===== src/rtl/uart_pkg.sv =====
// Shared types and constants for the UART receiver with byte FIFO.
package uart_pkg;

  localparam int DATA_BITS    = 8;
  localparam int MIN_BAUD_MAX = 3;

  typedef enum logic [2:0] {
    IDLE,
    START,
    DATA,
    STOP,
    WAIT_HIGH
  } rx_state_t;

  // Bit period in clk cycles; very small baud_max values are clamped up.
  function automatic logic [16:0] bit_period(input logic [15:0] baud_max);
    if (baud_max < 16'(MIN_BAUD_MAX))
      return 17'(MIN_BAUD_MAX + 1);
    return {1'b0, baud_max} + 17'd1;
  endfunction

endpackage


===== src/rtl/sync_fifo.sv =====
// Show-ahead synchronous FIFO; accepts a push while full when a pop happens in the same cycle.
module sync_fifo #(
  parameter int WIDTH = 8,
  parameter int DEPTH = 4
) (
  input  logic                     clk,
  input  logic                     rst,
  input  logic                     push,
  input  logic                     pop,
  input  logic [WIDTH-1:0]         wdata,
  output logic [WIDTH-1:0]         rdata,
  output logic                     full,
  output logic                     empty,
  output logic [$clog2(DEPTH):0]   count
);

  localparam int AW = $clog2(DEPTH);

  logic [WIDTH-1:0] mem [DEPTH];
  logic [AW-1:0]    wr_ptr;
  logic [AW-1:0]    rd_ptr;
  logic             do_push;
  logic             do_pop;

  assign empty   = (count == '0);
  assign full    = (count == (AW+1)'(DEPTH));
  assign do_pop  = pop && !empty;
  assign do_push = push && (!full || do_pop);
  assign rdata   = empty ? '0 : mem[rd_ptr];

  always_ff @(posedge clk or posedge rst) begin
    if (rst) begin
      wr_ptr <= '0;
      rd_ptr <= '0;
      count  <= '0;
    end else begin
      if (do_push) wr_ptr <= wr_ptr + AW'(1);
      if (do_pop)  rd_ptr <= rd_ptr + AW'(1);
      case ({do_push, do_pop})
        2'b10:   count <= count + (AW+1)'(1);
        2'b01:   count <= count - (AW+1)'(1);
        default: count <= count;
      endcase
    end
  end

  always_ff @(posedge clk) begin
    if (do_push) mem[wr_ptr] <= wdata;
  end

endmodule


===== src/rtl/uart_rx_fifo.sv =====
// 8N1 UART receiver feeding a small byte FIFO, with sticky framing and overrun flags.
// state     | meaning
// IDLE      | line idle, waiting for a synchronized falling edge
// START     | half a bit period in, confirming the start bit
// DATA      | sampling 8 data bits, LSB first, one per bit period
// STOP      | sampling the stop bit; push on high, framing error on low
// WAIT_HIGH | line stuck low after a bad stop bit; wait for it to return high
module uart_rx_fifo
  import uart_pkg::*;
#(
  parameter int FIFO_DEPTH = 4
) (
  input  logic        clk,
  input  logic        rst,
  input  logic        rx,
  input  logic [15:0] baud_max,
  input  logic        rd_en,
  input  logic        clear_errors,
  output logic [7:0]  rx_data,
  output logic        read_ready,
  output logic        fifo_full,
  output logic        frame_error,
  output logic        overrun
);

  localparam int CW = $clog2(FIFO_DEPTH) + 1;

  logic                 rx_meta;
  logic                 rx_sync;
  logic                 rx_prev;
  rx_state_t            state;
  logic [16:0]          period;
  logic [16:0]          cnt;
  logic [2:0]           bit_cnt;
  logic [DATA_BITS-1:0] shift;
  logic                 cnt_done;
  logic                 push;
  logic                 drop;
  logic                 fifo_empty;
  logic [CW-1:0]        fifo_count;

  assign cnt_done = (cnt == 17'd1);
  assign push     = (state == STOP) && cnt_done && rx_sync;
  assign drop     = push && !rd_en && (fifo_count == CW'(FIFO_DEPTH));
  assign read_ready = !fifo_empty;

  always_ff @(posedge clk or posedge rst) begin
    if (rst) begin
      rx_meta <= 1'b1;
      rx_sync <= 1'b1;
      rx_prev <= 1'b1;
    end else begin
      rx_meta <= rx;
      rx_sync <= rx_meta;
      rx_prev <= rx_sync;
    end
  end

  always_ff @(posedge clk or posedge rst) begin
    if (rst) begin
      state       <= IDLE;
      period      <= '0;
      cnt         <= '0;
      bit_cnt     <= '0;
      shift       <= '0;
      frame_error <= 1'b0;
    end else begin
      if (clear_errors) frame_error <= 1'b0;
      case (state)
        IDLE: begin
          if (rx_prev && !rx_sync) begin
            period  <= bit_period(baud_max);
            cnt     <= bit_period(baud_max) >> 1;
            bit_cnt <= '0;
            state   <= START;
          end
        end
        START: begin
          if (cnt_done) begin
            cnt   <= period;
            state <= rx_sync ? IDLE : DATA;
          end else begin
            cnt <= cnt - 17'd1;
          end
        end
        DATA: begin
          if (cnt_done) begin
            shift   <= {rx_sync, shift[DATA_BITS-1:1]};
            cnt     <= period;
            bit_cnt <= bit_cnt + 3'd1;
            if (bit_cnt == 3'(DATA_BITS - 1)) state <= STOP;
          end else begin
            cnt <= cnt - 17'd1;
          end
        end
        STOP: begin
          if (cnt_done) begin
            if (rx_sync) begin
              state <= IDLE;
            end else begin
              frame_error <= 1'b1;
              state       <= WAIT_HIGH;
            end
          end else begin
            cnt <= cnt - 17'd1;
          end
        end
        WAIT_HIGH: begin
          if (rx_sync) state <= IDLE;
        end
        default: state <= IDLE;
      endcase
    end
  end

  // A set event outranks a simultaneous clear.
  always_ff @(posedge clk or posedge rst) begin
    if (rst)
      overrun <= 1'b0;
    else if (drop)
      overrun <= 1'b1;
    else if (clear_errors)
      overrun <= 1'b0;
  end

  sync_fifo #(
    .WIDTH (DATA_BITS),
    .DEPTH (FIFO_DEPTH)
  ) u_fifo (
    .clk   (clk),
    .rst   (rst),
    .push  (push),
    .pop   (rd_en),
    .wdata (shift),
    .rdata (rx_data),
    .full  (fifo_full),
    .empty (fifo_empty),
    .count (fifo_count)
  );

endmodule


===== config.mk =====
export PLATFORM = ihp-sg13g2
export DESIGN_NAME = uart_rx_fifo
export DESIGN_NICKNAME = d
export VERILOG_FILES = /design/src/rtl/uart_pkg.sv /design/src/rtl/sync_fifo.sv /design/src/rtl/uart_rx_fifo.sv
export SDC_FILE = /design/constraint.sdc
export NUM_CORES = 1
export LEC_CHECK = 0
export ABC_AREA = 1
export ABC_CLOCK_PERIOD_IN_PS = 3010
export BUFFER_PORTS_ARGS = -buffer_cell sg13g2_buf_2
export CAP_MARGIN = 20
export CORE_MARGIN = 20
export CORE_UTILIZATION = 65
export DETAILED_ROUTE_END_ITERATION = 10
export PLACE_DENSITY = 0.94
export SYNTH_ARGS = -nofsm -noshare
export SYNTH_HDL_FRONTEND = slang
export SYNTH_SLANG_ARGS = --single-unit

===== constraint.sdc =====
create_clock -name clk -period 3.01 [get_ports clk]
set_input_delay 0.301 -clock clk [delete_from_list [all_inputs] [get_ports clk]]
set_output_delay 0.301 -clock clk [all_outputs]
set_load 0.01 [all_outputs]

==> flow_summary.ini, run 1 <==
[run_status]
outcome = complete, but fails checks
violations_in_the_final_reports = fanout limit

[finish]
multiInputGateArea_um2 = 3560
post_route_cells_drive_above_1_share = 0.0878
final_layout_net_count = 702
antennaDiodeCount = 0
design_area_um2 = 9690
fillerInstances = 513
synthToLayoutAreaGrowth_pct = 11.4
ff_latch_area_um2 = 4510

[sta]
tightestPinTransition_ns = 0.363
slew_headroom = 0.855
fanout_violations = 1
post-route-worst-setup-slack_ns = 1.11
fin_crit_ns = 1.90
hold_viol = 0
setup_repair_after_global_routing_missed_its_margin = false
final.period_utilization = 0.630
skew_ns = 0.00394
setup_total_negative_slack_ns = 0
final-max-slew-violation-count = 0
setup_violations = 0
maxClockFrequency_mhz = 527

[routing]
wl_per_cell_um = 23.5
post_detailed_route_drc_marker_count = 0
first_iter_violations = 328
vias_per_cell = 6.37
detail_route.wirelength_um = 16000
dr.pass1.iters = 5
drtAntennaViolNets = 0
detailroute.via_count = 4350

[grt]
grt_max_degree = 17
overflow = 0
first_global_vias = 4139
wire_length_of_the_first_global_routing_pass_um = 25500
grt_usage = 0.0921
antenna_violations_before_repair = 0

[die]
io_pins = 33
rows = 29
nWellTaps = 0
die_width_um = 156
floorplan.initialDensity = 0.689
core-area_um2 = 12600
dieArea_um2 = 24200
fp.dieH_um = 156

[clock_network]
cts_repair_resize_count = 0
clock-root-buffer = sg13g2_buf_4
post-cts-setup-buffer-count = 0
clk_sinks = 92
clock_tree_from_tritoncts = done
clk_path_buf_depth = 2
maximum_level_of_the_cts_h_tree = 4
worst_setup_hold_path_clk_slew_ns = 0.04
ctsHoldBuffers = 0
cts_buffers = 17
insertion_delay_ns = 0.33

[setup_path]
crit_path_end_kind = primary output
timing.reg2reg.setup_slack_ns = 1.12
worstPathArrival_ns = 1.60
critical_path.max_stage_delay_ns = 0.19
timing.setup.critical_path_class = reg -> out
critPathSlowestCell = sg13g2_buf_1
start_kind = register
critical-path-top-cell-by-count = sg13g2_buf_1
critical_path.max_fanout = 8
ordered_cell_list_for_the_critical_path = inv_1 -> buf_1 -> buf_1 -> buf_1 -> a21oi_1 -> o21ai_1 -> a21oi_1 -> buf_2
critPathRequiredTime_ns = 2.71

[synth]
netlist_instances = 587
register_bit_total_from_synthesis = 92
synthesized_cell_area_um2 = 8700
synthTopCellsByArea = sg13g2_dfrbpq_1, sg13g2_o21ai_1, sg13g2_nand2_1, sg13g2_inv_1, sg13g2_a21oi_1
synthesis.area_per_instance_um2 = 14.8
synthDominantCellAreaShare = 0.518
synth-seq-area-share = 0.518
synth_largest_area_cell = sg13g2_dfrbpq_1
ys.warnings.count = 1
post_synthesis_cell_type_count = 27

[power]
power.share.switching = 0.281
p_int_uw = 2900
p_per_cell_area_nw_per_um2 = 415
power.share.clock = 0.175
p_seq_frac = 0.547
p_comb_frac = 0.278
leakage_uw = 0.244
total_switching_power_uw = 1130
max-vdd-ir-drop_mv = 6.47

[place]
port_buffers = 32
post_placement_worst_setup_slack_ns = 1.10
total_cell_area_at_the_placement_stage_um2 = 9280
place.gp.congestion = 0.504
hpwlAfterDp_um = 12100

[worst_hold_path]
worstHoldPathType = in -> reg

[flow_run]
max_cap_viol_count = 0
[area by class of cell]
| cell class | count | area share |
|---|---|---|
| clock buffers | 17 | 0.0404 |
| tie cells | 32 | 0.0240 |
| inverters | 76 | 0.0427 |
| clock inverters | 4 | 0.00225 |
| repair buffers | 70 | 0.0584 |
| multi-input cells | 392 | 0.367 |
| flip-flops and latches | 92 | 0.465 |
[cell usage after synthesis (all sizes together)]
master / count
and2: 2
nand4: 8
nor2: 42
nor2b: 6
inv: 76
nand2b: 22
nand3: 34
nand2: 101
nor4: 2
xor2: 3
a221oi: 3
nor3: 15
tiehi: 1
and3: 1
xnor2: 14
a21o: 3
dfrbpq: 92
o21ai: 79
a21oi: 43
buf: 26
a22oi: 9
mux2: 5
[flip-flops by register name, indices dropped and copies added (netlist names)]
name and flops:
bit_cnt 3, cnt 17, frame_error 1, overrun 1, period 17, rx_meta 1
rx_prev 1, rx_sync 1, shift 8, state 3, u_fifo.count 3, u_fifo.mem 32
u_fifo.rd_ptr 2, u_fifo.wr_ptr 2
[per-stage QoR]
stage / hold WS [ns] / util / power [uW] / instances
after detailed placement: 0.187 / 0.735 / 3300 / 662
after global placement: 0.188 / 0.735 / 3230 / 662
after global routing: 0.0497 / 0.767 / 4210 / 683
after CTS: 0.0649 / 0.767 / 4010 / 683
after floorplan: 0.184 / - / 2970 / 618
final: 0.0735 / 0.767 / 4030 / 683
[layout by cell type (no fill, tap or decap), drive strengths merged, types with 15 or more instances in the layout]
cell    synthesis  final
nand2         101    101
dfrbpq         92     92
buf            26     87
inv            76     80
o21ai          79     79
a21oi          43     43
nor2           42     42
nand3          34     34
tiehi           1     32
nand2b         22     22
nor3           15     15
[kinds of logic after synthesis]
logic type | count (synthesis) | share of synthesized area
AND/OR/NAND/NOR | 233 | 0.222
AO/OA/AOI/OAI | 137 | 0.148
buffers and inverters | 102 | 0.0724
flip-flops | 92 | 0.518
XOR/XNOR | 17 | 0.0284
multiplexers | 5 | 0.0104
other | 1 | 0.000834
[power by group through the flow]
stage / combinational (uW) / clock (uW) / sequential, uW
floorplan: 796 / 0 / 2180
global placement: 1020 / 0 / 2210
detailed placement: 1080 / 0 / 2220
CTS: 1100 / 704 / 2200
global route: 1240 / 749 / 2220
finish: 1120 / 703 / 2200
[final timing paths]
check	start	to	cells after the start
min in group asynchronous	rst	cnt[11]	2
worst max-delay path	u_fifo.rd_ptr[0]	rx_data[6]	8
worst min register to register	rx_meta	rx_sync	0
worst min-delay path	rx	rx_meta	2
worst max register to register	cnt[0]	u_fifo.mem[3][6]	11
max in group asynchronous	rst	cnt[13]	5
[critical path: cells and delay by family (launching register included)]
family	cells	cell delay, ns
AOI/OAI and AO/OA	3	0.29
buffers and inverters	5	0.78
DFF	1	0.18
[layer usage]
layer   routed length [um]  vias to the layer above  GRT usage
Metal4                1120                        4    0.00324
Metal2                8210                     1981      0.247
Metal3                6670                      209      0.133
Metal5                  24                        -          0
Metal1                   -                     2156          -
Power figures use the tool's default switching activity.
==> inputs of run 2 (changes only) <==
--- a/config.mk
+++ b/config.mk
@@ -6,13 +6,13 @@
 export NUM_CORES = 1
 export LEC_CHECK = 0
 export ABC_AREA = 1
-export ABC_CLOCK_PERIOD_IN_PS = 3010
+export ABC_CLOCK_PERIOD_IN_PS = 1600
 export BUFFER_PORTS_ARGS = -buffer_cell sg13g2_buf_2
 export CAP_MARGIN = 20
 export CORE_MARGIN = 20
-export CORE_UTILIZATION = 65
+export CORE_UTILIZATION = 54
 export DETAILED_ROUTE_END_ITERATION = 10
-export PLACE_DENSITY = 0.94
+export PLACE_DENSITY = 0.84
 export SYNTH_ARGS = -nofsm -noshare
 export SYNTH_HDL_FRONTEND = slang
 export SYNTH_SLANG_ARGS = --single-unit
==> constraint.sdc (replaced) <==
create_clock -name clk -period 1.6 [get_ports clk]
set_input_delay 0.16 -clock clk [delete_from_list [all_inputs] [get_ports clk]]
set_output_delay 0.16 -clock clk [all_outputs]
set_load 0.01 [all_outputs]
==> flow_summary.ini, run 2 (synthesis results as in run 1) <==
[finish]
layout_commonest_cell = sg13g2_nand2_1
final_layout_net_count = 734
antennaDiodeCount = 0
number_of_flip_flops_in_the_largest_register = 32
synthToLayoutAreaGrowth_pct = 15.2
mostFrequentLayoutCells = sg13g2_nand2_1, sg13g2_dfrbpq_1, sg13g2_o21ai_1
final_core_utilization = 0.654
top_reg_by_flops = u_fifo.mem
layout_top_registers = u_fifo.mem x32, cnt x17, period x17
post_route_cells_drive_above_1_share = 0.120

[worst_hold_path]
hold-path-endpoint = period[16]
hold_path_startpoint = baud_max[15]
worstHoldPathType = in -> reg
hold-path-cell-count = 3

[setup_path]
timing.setup.critical_path_class = reg -> reg
worstPathArrival_ns = 1.70
timing.reg2reg.setup_slack_ns = 0.10
start_kind = register
critical-path-top-cell-by-count = sg13g2_buf_1
critPathSlowestCell = sg13g2_buf_1
critical_path.max_stage_delay_ns = 0.19
ordered_cell_list_for_the_critical_path = inv_1 -> nand4_1 -> nor2_2 -> buf_1 -> nand4_1 -> nor2_1 -> buf_1 -> buf_1 -> nand2_1 -> o21ai_1
critPathRequiredTime_ns = 1.81
r2r.worst_path.cells = 10
crit-reg2reg-capture = shift[1]
crit_path_end_kind = register
critical_path.max_fanout = 8
crit-reg2reg-launch = cnt[7]

[place]
port_buffers = 32
place.gp.congestion = 0.510
hpwlAfterDp_um = 12100

[sta]
slew_headroom = 0.891
fin_crit_ns = 1.50
maxClockFrequency_mhz = 668
whs_ns = 0.0415
hold_viol = 0
skew_ns = 0.00446
tightestPinTransition_ns = 0.273
final.period_utilization = 0.936
setup_violations = 0
final-max-slew-violation-count = 0
fanout_violations = 1

[die]
floorplan.initialDensity = 0.568
io_pins = 33
fp.dieH_um = 167
die_width_um = 167
dieArea_um2 = 27900
core-area_um2 = 15300
nWellTaps = 0
rows = 32

[routing]
post_detailed_route_drc_marker_count = 0
wl_per_cell_um = 22.0
detail_route.wirelength_um = 15800
drtAntennaViolNets = 0
detailroute.via_count = 4332
dr.pass1.iters = 5
first_iter_violations = 270
vias_per_cell = 6.06

[clock_network]
maximum_level_of_the_cts_h_tree = 4
insertion_delay_ns = 0.34
clk_sinks = 92
clock-root-buffer = sg13g2_buf_4
clk_path_buf_depth = 2
cts_buffers = 17
clock_tree_from_tritoncts = done
worst_setup_hold_path_clk_slew_ns = 0.03

[grt]
antenna_violations_before_repair = 0
first_global_vias = 4228
wire_length_of_the_first_global_routing_pass_um = 25100
grt_max_degree = 17
grt_usage = 0.0760
overflow = 0

[run_status]
violations_in_the_final_reports = fanout limit
outcome = complete, but fails checks

[power]
leakage_uw = 0.384
max-vdd-ir-drop_mv = 12.7
p_per_cell_area_nw_per_um2 = 761

[flow_run]
max_cap_viol_count = 0
run 2: cell types whose count changed in the layout (fill, tap and decap cells not counted), moves of 4 or more:
cell,previous run,this run
sg13g2_buf_1,38,56
sg13g2_buf_2,32,40
sg13g2_nand2_1,96,91
sg13g2_nand2_2,5,10
sg13g2_nor2_1,41,36
sg13g2_nor2_2,1,6
sg13g2_buf_4,1,5
run 2: worst max path at each step:
stage	slack, ns	cells past startpoint	from	to
floorplan	0.18	1	rst	bit_cnt[0]
CTS	0.009	12	cnt[0]	u_fifo.count[2]
finish	0.10	10	cnt[7]	shift[1]
global placement	0.11	10	cnt[0]	u_fifo.mem[2][2]
detailed placement	-0.01	13	cnt[2]	cnt[10]
global route	-0.02	11	cnt[6]	u_fifo.mem[2][6]
run 2: metrics by stage:
step / TNS, ns / instance area [um^2] / power, uW / cells / setup slack, ns
2_1_floorplan: 0 / 8930 / 5600 / 618 / 0.180
3_3_place_gp: 0 / 9480 / 6120 / 686 / 0.112
3_5_place_dp: -0.0117 / 9480 / 6250 / 686 / -0.0117
4_1_cts: 0 / 9950 / 7590 / 711 / 0.00894
5_1_grt: -0.0281 / 10000 / 8020 / 715 / -0.0168
6_report: 0 / 10000 / 7630 / 715 / 0.103
run 2: what timing repair did:
item,CTS,global route
hold endpoints to repair,3,0
resized for setup,2,15
setup endpoints to repair,6,49
setup buffers,2,4
hold buffers,2,0
pin swaps,1,5
run 2: layer usage:
| metal | GRT usage | vias to the layer above | routed length (um) |
|---|---|---|---|
| Metal1 | - | 2219 | - |
| Metal3 | 0.110 | 158 | 6390 |
| Metal5 | 0 | - | 37 |
| Metal4 | 0.00112 | 4 | 797 |
| Metal2 | 0.204 | 1951 | 8530 |
run 2: worst max-delay path: cells and delay by family (launching register included):
family | cells | cell delay [ns]
flops | 1 | 0.17
simple gates | 5 | 0.62
buf+inv | 4 | 0.53
compound gates | 1 | 0.05
run 2: layout make-up:
class / count / area [um^2]
fill: 767 / 5300
clock buffer: 17 / 392
multi-input combinational: 392 / 3590
clock inverter: 4 / 21.8
timing repair buffer: 102 / 860
sequential: 92 / 4510
inverter: 76 / 417
tie: 32 / 232
run 2: where the power goes:
group | switching, uW | internal, uW
clock | 552 | 762
combinational | 1320 | 843
sequential | 248 | 3910
total | 2120 | 5510
==> inputs of run 3 (changes only) <==
--- a/config.mk
+++ b/config.mk
@@ -15,4 +15,5 @@
 export PLACE_DENSITY = 0.84
 export SYNTH_ARGS = -nofsm -noshare
 export SYNTH_HDL_FRONTEND = slang
+export SYNTH_HIERARCHICAL = 1
 export SYNTH_SLANG_ARGS = --single-unit
==> flow_summary.ini, run 3 <==
[finish]
final_core_utilization = 0.654
layout_top_registers = u_fifo/mem x32, cnt x17, period x17
antennaDiodeCount = 0
post_route_cells_drive_above_1_share = 0.121
ff_latch_area_um2 = 4510
layout_commonest_cell = sg13g2_dfrbpq_1
multiInputGateArea_um2 = 3580
number_of_flip_flops_in_the_largest_register = 32
final_layout_net_count = 728
fillerInstances = 764
mostFrequentLayoutCells = sg13g2_dfrbpq_1, sg13g2_nand2_1, sg13g2_inv_1
top_reg_by_flops = u_fifo/mem
synthToLayoutAreaGrowth_pct = 14.5

[grt]
first_global_vias = 4283
overflow = 0
antenna_violations_before_repair = 0
grt_usage = 0.0774
wire_length_of_the_first_global_routing_pass_um = 25800
grt_max_degree = 17

[setup_path]
ordered_cell_list_for_the_critical_path = nor2_2 -> nand3_1 -> nand2b_1 -> nor2_2 -> nand3_1 -> nor2_2 -> buf_1 -> nand3b_1 -> nand2_1 -> a21oi_1 -> nor2b_1 -> a21oi_1
crit_path_end_kind = register
critical-path-top-delay-family = simple AND/OR/NAND/NOR gates
timing.setup.critical_path_class = reg -> reg
critPathSlowestCell = sg13g2_dfrbpq_1
critical-path-top-cell-by-count = sg13g2_nor2_2
critical_path.max_stage_delay_ns = 0.23
critPathRequiredTime_ns = 1.82
start_kind = register
critical_path.max_fanout = 5
cp.buffers_inverters = 1
worstPathArrival_ns = 1.78

[die]
die_width_um = 167
dieArea_um2 = 28000
floorplan.initialDensity = 0.571
nWellTaps = 0
fp.dieH_um = 167
core-area_um2 = 15300
rows = 32
io_pins = 33

[worst_hold_path]
worstHoldPathType = in -> reg

[synth]
synthesis.area_per_instance_um2 = 15.1
ys_top_cells_by_count = sg13g2_dfrbpq_1, sg13g2_nand2_1, sg13g2_inv_1, sg13g2_o21ai_1, sg13g2_a21oi_1
ys.warnings.count = 4
synthTopCellsByArea = sg13g2_dfrbpq_1, sg13g2_o21ai_1, sg13g2_nand2_1, sg13g2_a21oi_1, sg13g2_inv_1
register_bit_total_from_synthesis = 92
netlist_instances = 579
synth_largest_area_cell = sg13g2_dfrbpq_1
synthesized_cell_area_um2 = 8760
synthDominantCellAreaShare = 0.515
post_synthesis_cell_type_count = 30
synth-seq-area-share = 0.515
ys_dominant_reg_cell = sg13g2_dfrbpq_1

[run_status]
outcome = complete, but fails checks
violations_in_the_final_reports = fanout limit

[routing]
wl_per_cell_um = 22.9
dr.pass1.iters = 5
detail_route.wirelength_um = 16200
first_iter_violations = 268
post_detailed_route_drc_marker_count = 0
drtAntennaViolNets = 0
vias_per_cell = 6.20
detailroute.via_count = 4393

[clock_network]
cts_buffers = 17
clock-root-buffer = sg13g2_buf_4
clock_tree_from_tritoncts = done
clk_sinks = 92
insertion_delay_ns = 0.34
maximum_level_of_the_cts_h_tree = 4
clk_path_buf_depth = 2
worst_setup_hold_path_clk_slew_ns = 0.04

[sta]
setup_total_negative_slack_ns = 0
tightestPinTransition_ns = 0.288
final.period_utilization = 0.974
fanout_violations = 1
skew_ns = 0.00428
final-max-slew-violation-count = 0
fin_crit_ns = 1.56
setup_violations = 0
maxClockFrequency_mhz = 642
hold_viol = 0
slew_headroom = 0.885

[place]
hpwlAfterDp_um = 12500
place.gp.congestion = 0.511
port_buffers = 32

[flow_run]
max_cap_viol_count = 0

[power]
p_per_cell_area_nw_per_um2 = 722
leakage_uw = 0.385
max-vdd-ir-drop_mv = 17.8
==> run 3: cell count changes in the layout (fill, tap and decap cells not counted), moves of 3 or more <==
cell / before / now
sg13g2_nand2b_1: 22 / 3
sg13g2_a21oi_1: 43 / 57
sg13g2_inv_1: 78 / 84
sg13g2_mux2_1: 5 / 11
sg13g2_nand3_1: 34 / 28
sg13g2_nor2_1: 36 / 31
sg13g2_buf_1: 56 / 52
sg13g2_nor4_1: 2 / 5
sg13g2_o21ai_1: 79 / 82
sg13g2_xnor2_1: 14 / 11
==> run 3: timing repair <==
item / CTS / global route
pin swaps: 1 / 3
hold endpoints to repair: 3 / 0
hold buffers: 2 / 0
setup endpoints to repair: 4 / 48
resized for setup: 1 / 14
setup buffers: 1 / 4
==> run 3: worst register-to-register path, stage by stage (launching register included) <==
cell             delay, ns
sg13g2_dfrbpq_1       0.23
sg13g2_nor2_2         0.11
sg13g2_nand3_1        0.11
sg13g2_nand2b_1       0.12
sg13g2_nor2_2         0.08
sg13g2_nand3_1        0.12
sg13g2_nor2_2         0.13
sg13g2_buf_1          0.13
sg13g2_nand3b_1       0.13
sg13g2_nand2_1        0.06
sg13g2_a21oi_1        0.07
sg13g2_nor2b_1        0.07
sg13g2_a21oi_1        0.07
==> run 3: power by group <==
group	switching [uW]	internal, uW
Clock	569	762
Sequential	226	3750
Combinational	1190	745
==> run 3: cell type report <==
type / instances / area share
inverters: 84 / 0.0463
repair buffers: 96 / 0.0829
multi-input cells: 384 / 0.357
tie cells: 32 / 0.0232
clock inverters: 4 / 0.00217
flip-flops and latches: 92 / 0.450
clock buffers: 17 / 0.0391
==> run 3: path summary, 6_finish.rpt <==
| path | start | end | slack, ns | cells after the start |
|---|---|---|---|---|
| setup / recovery | cnt[1] | cnt[13] | 0.04 | 12 |
| hold / removal | baud_max[0] | period[0] | 0.04 | 3 |
| setup reg to reg | cnt[1] | cnt[13] | 0.04 | 12 |
| hold reg to reg | rx_meta | rx_sync | 0.20 | 0 |
| max in group asynchronous | rst | period[1] | 1.00 | 4 |
| min in group asynchronous | rst | cnt[6] | 0.08 | 2 |
==> run 3: per-layer routing <==
layer | global-route usage | wire length [um] | share of wire | up-vias
Metal5 | 0 | 0 | 0 | -
Metal4 | 0.00208 | 869 | 0.054 | 0
Metal3 | 0.112 | 6660 | 0.41 | 160
Metal2 | 0.207 | 8690 | 0.54 | 2012
Metal1 | - | - | - | 2221
==> run 3: per-stage QoR <==
step / setup slack, ns / area [um^2] / hold slack (ns) / total power (uW) / std cells
CTS: 0.00942 / 9940 / 0.0345 / 7190 / 705
detailed placement: -0.0615 / 9490 / 0.186 / 5840 / 681
global route: -0.0387 / 10000 / 0.0339 / 7600 / 709
global placement: 0.0394 / 9490 / 0.187 / 5760 / 681
floorplan: 0.105 / 8980 / 0.184 / 5260 / 610
finish: 0.0419 / 10000 / 0.0447 / 7240 / 709
==> run 3: cells by family after synthesis <==
family                 share of synthesized area
AO/OA/AOI/OAI                              0.158
multiplexers                              0.0228
other                                   0.000829
flip-flops                                 0.515
XOR/XNOR                                  0.0232
AND/OR/NAND/NOR                            0.200
buffers and inverters                     0.0796
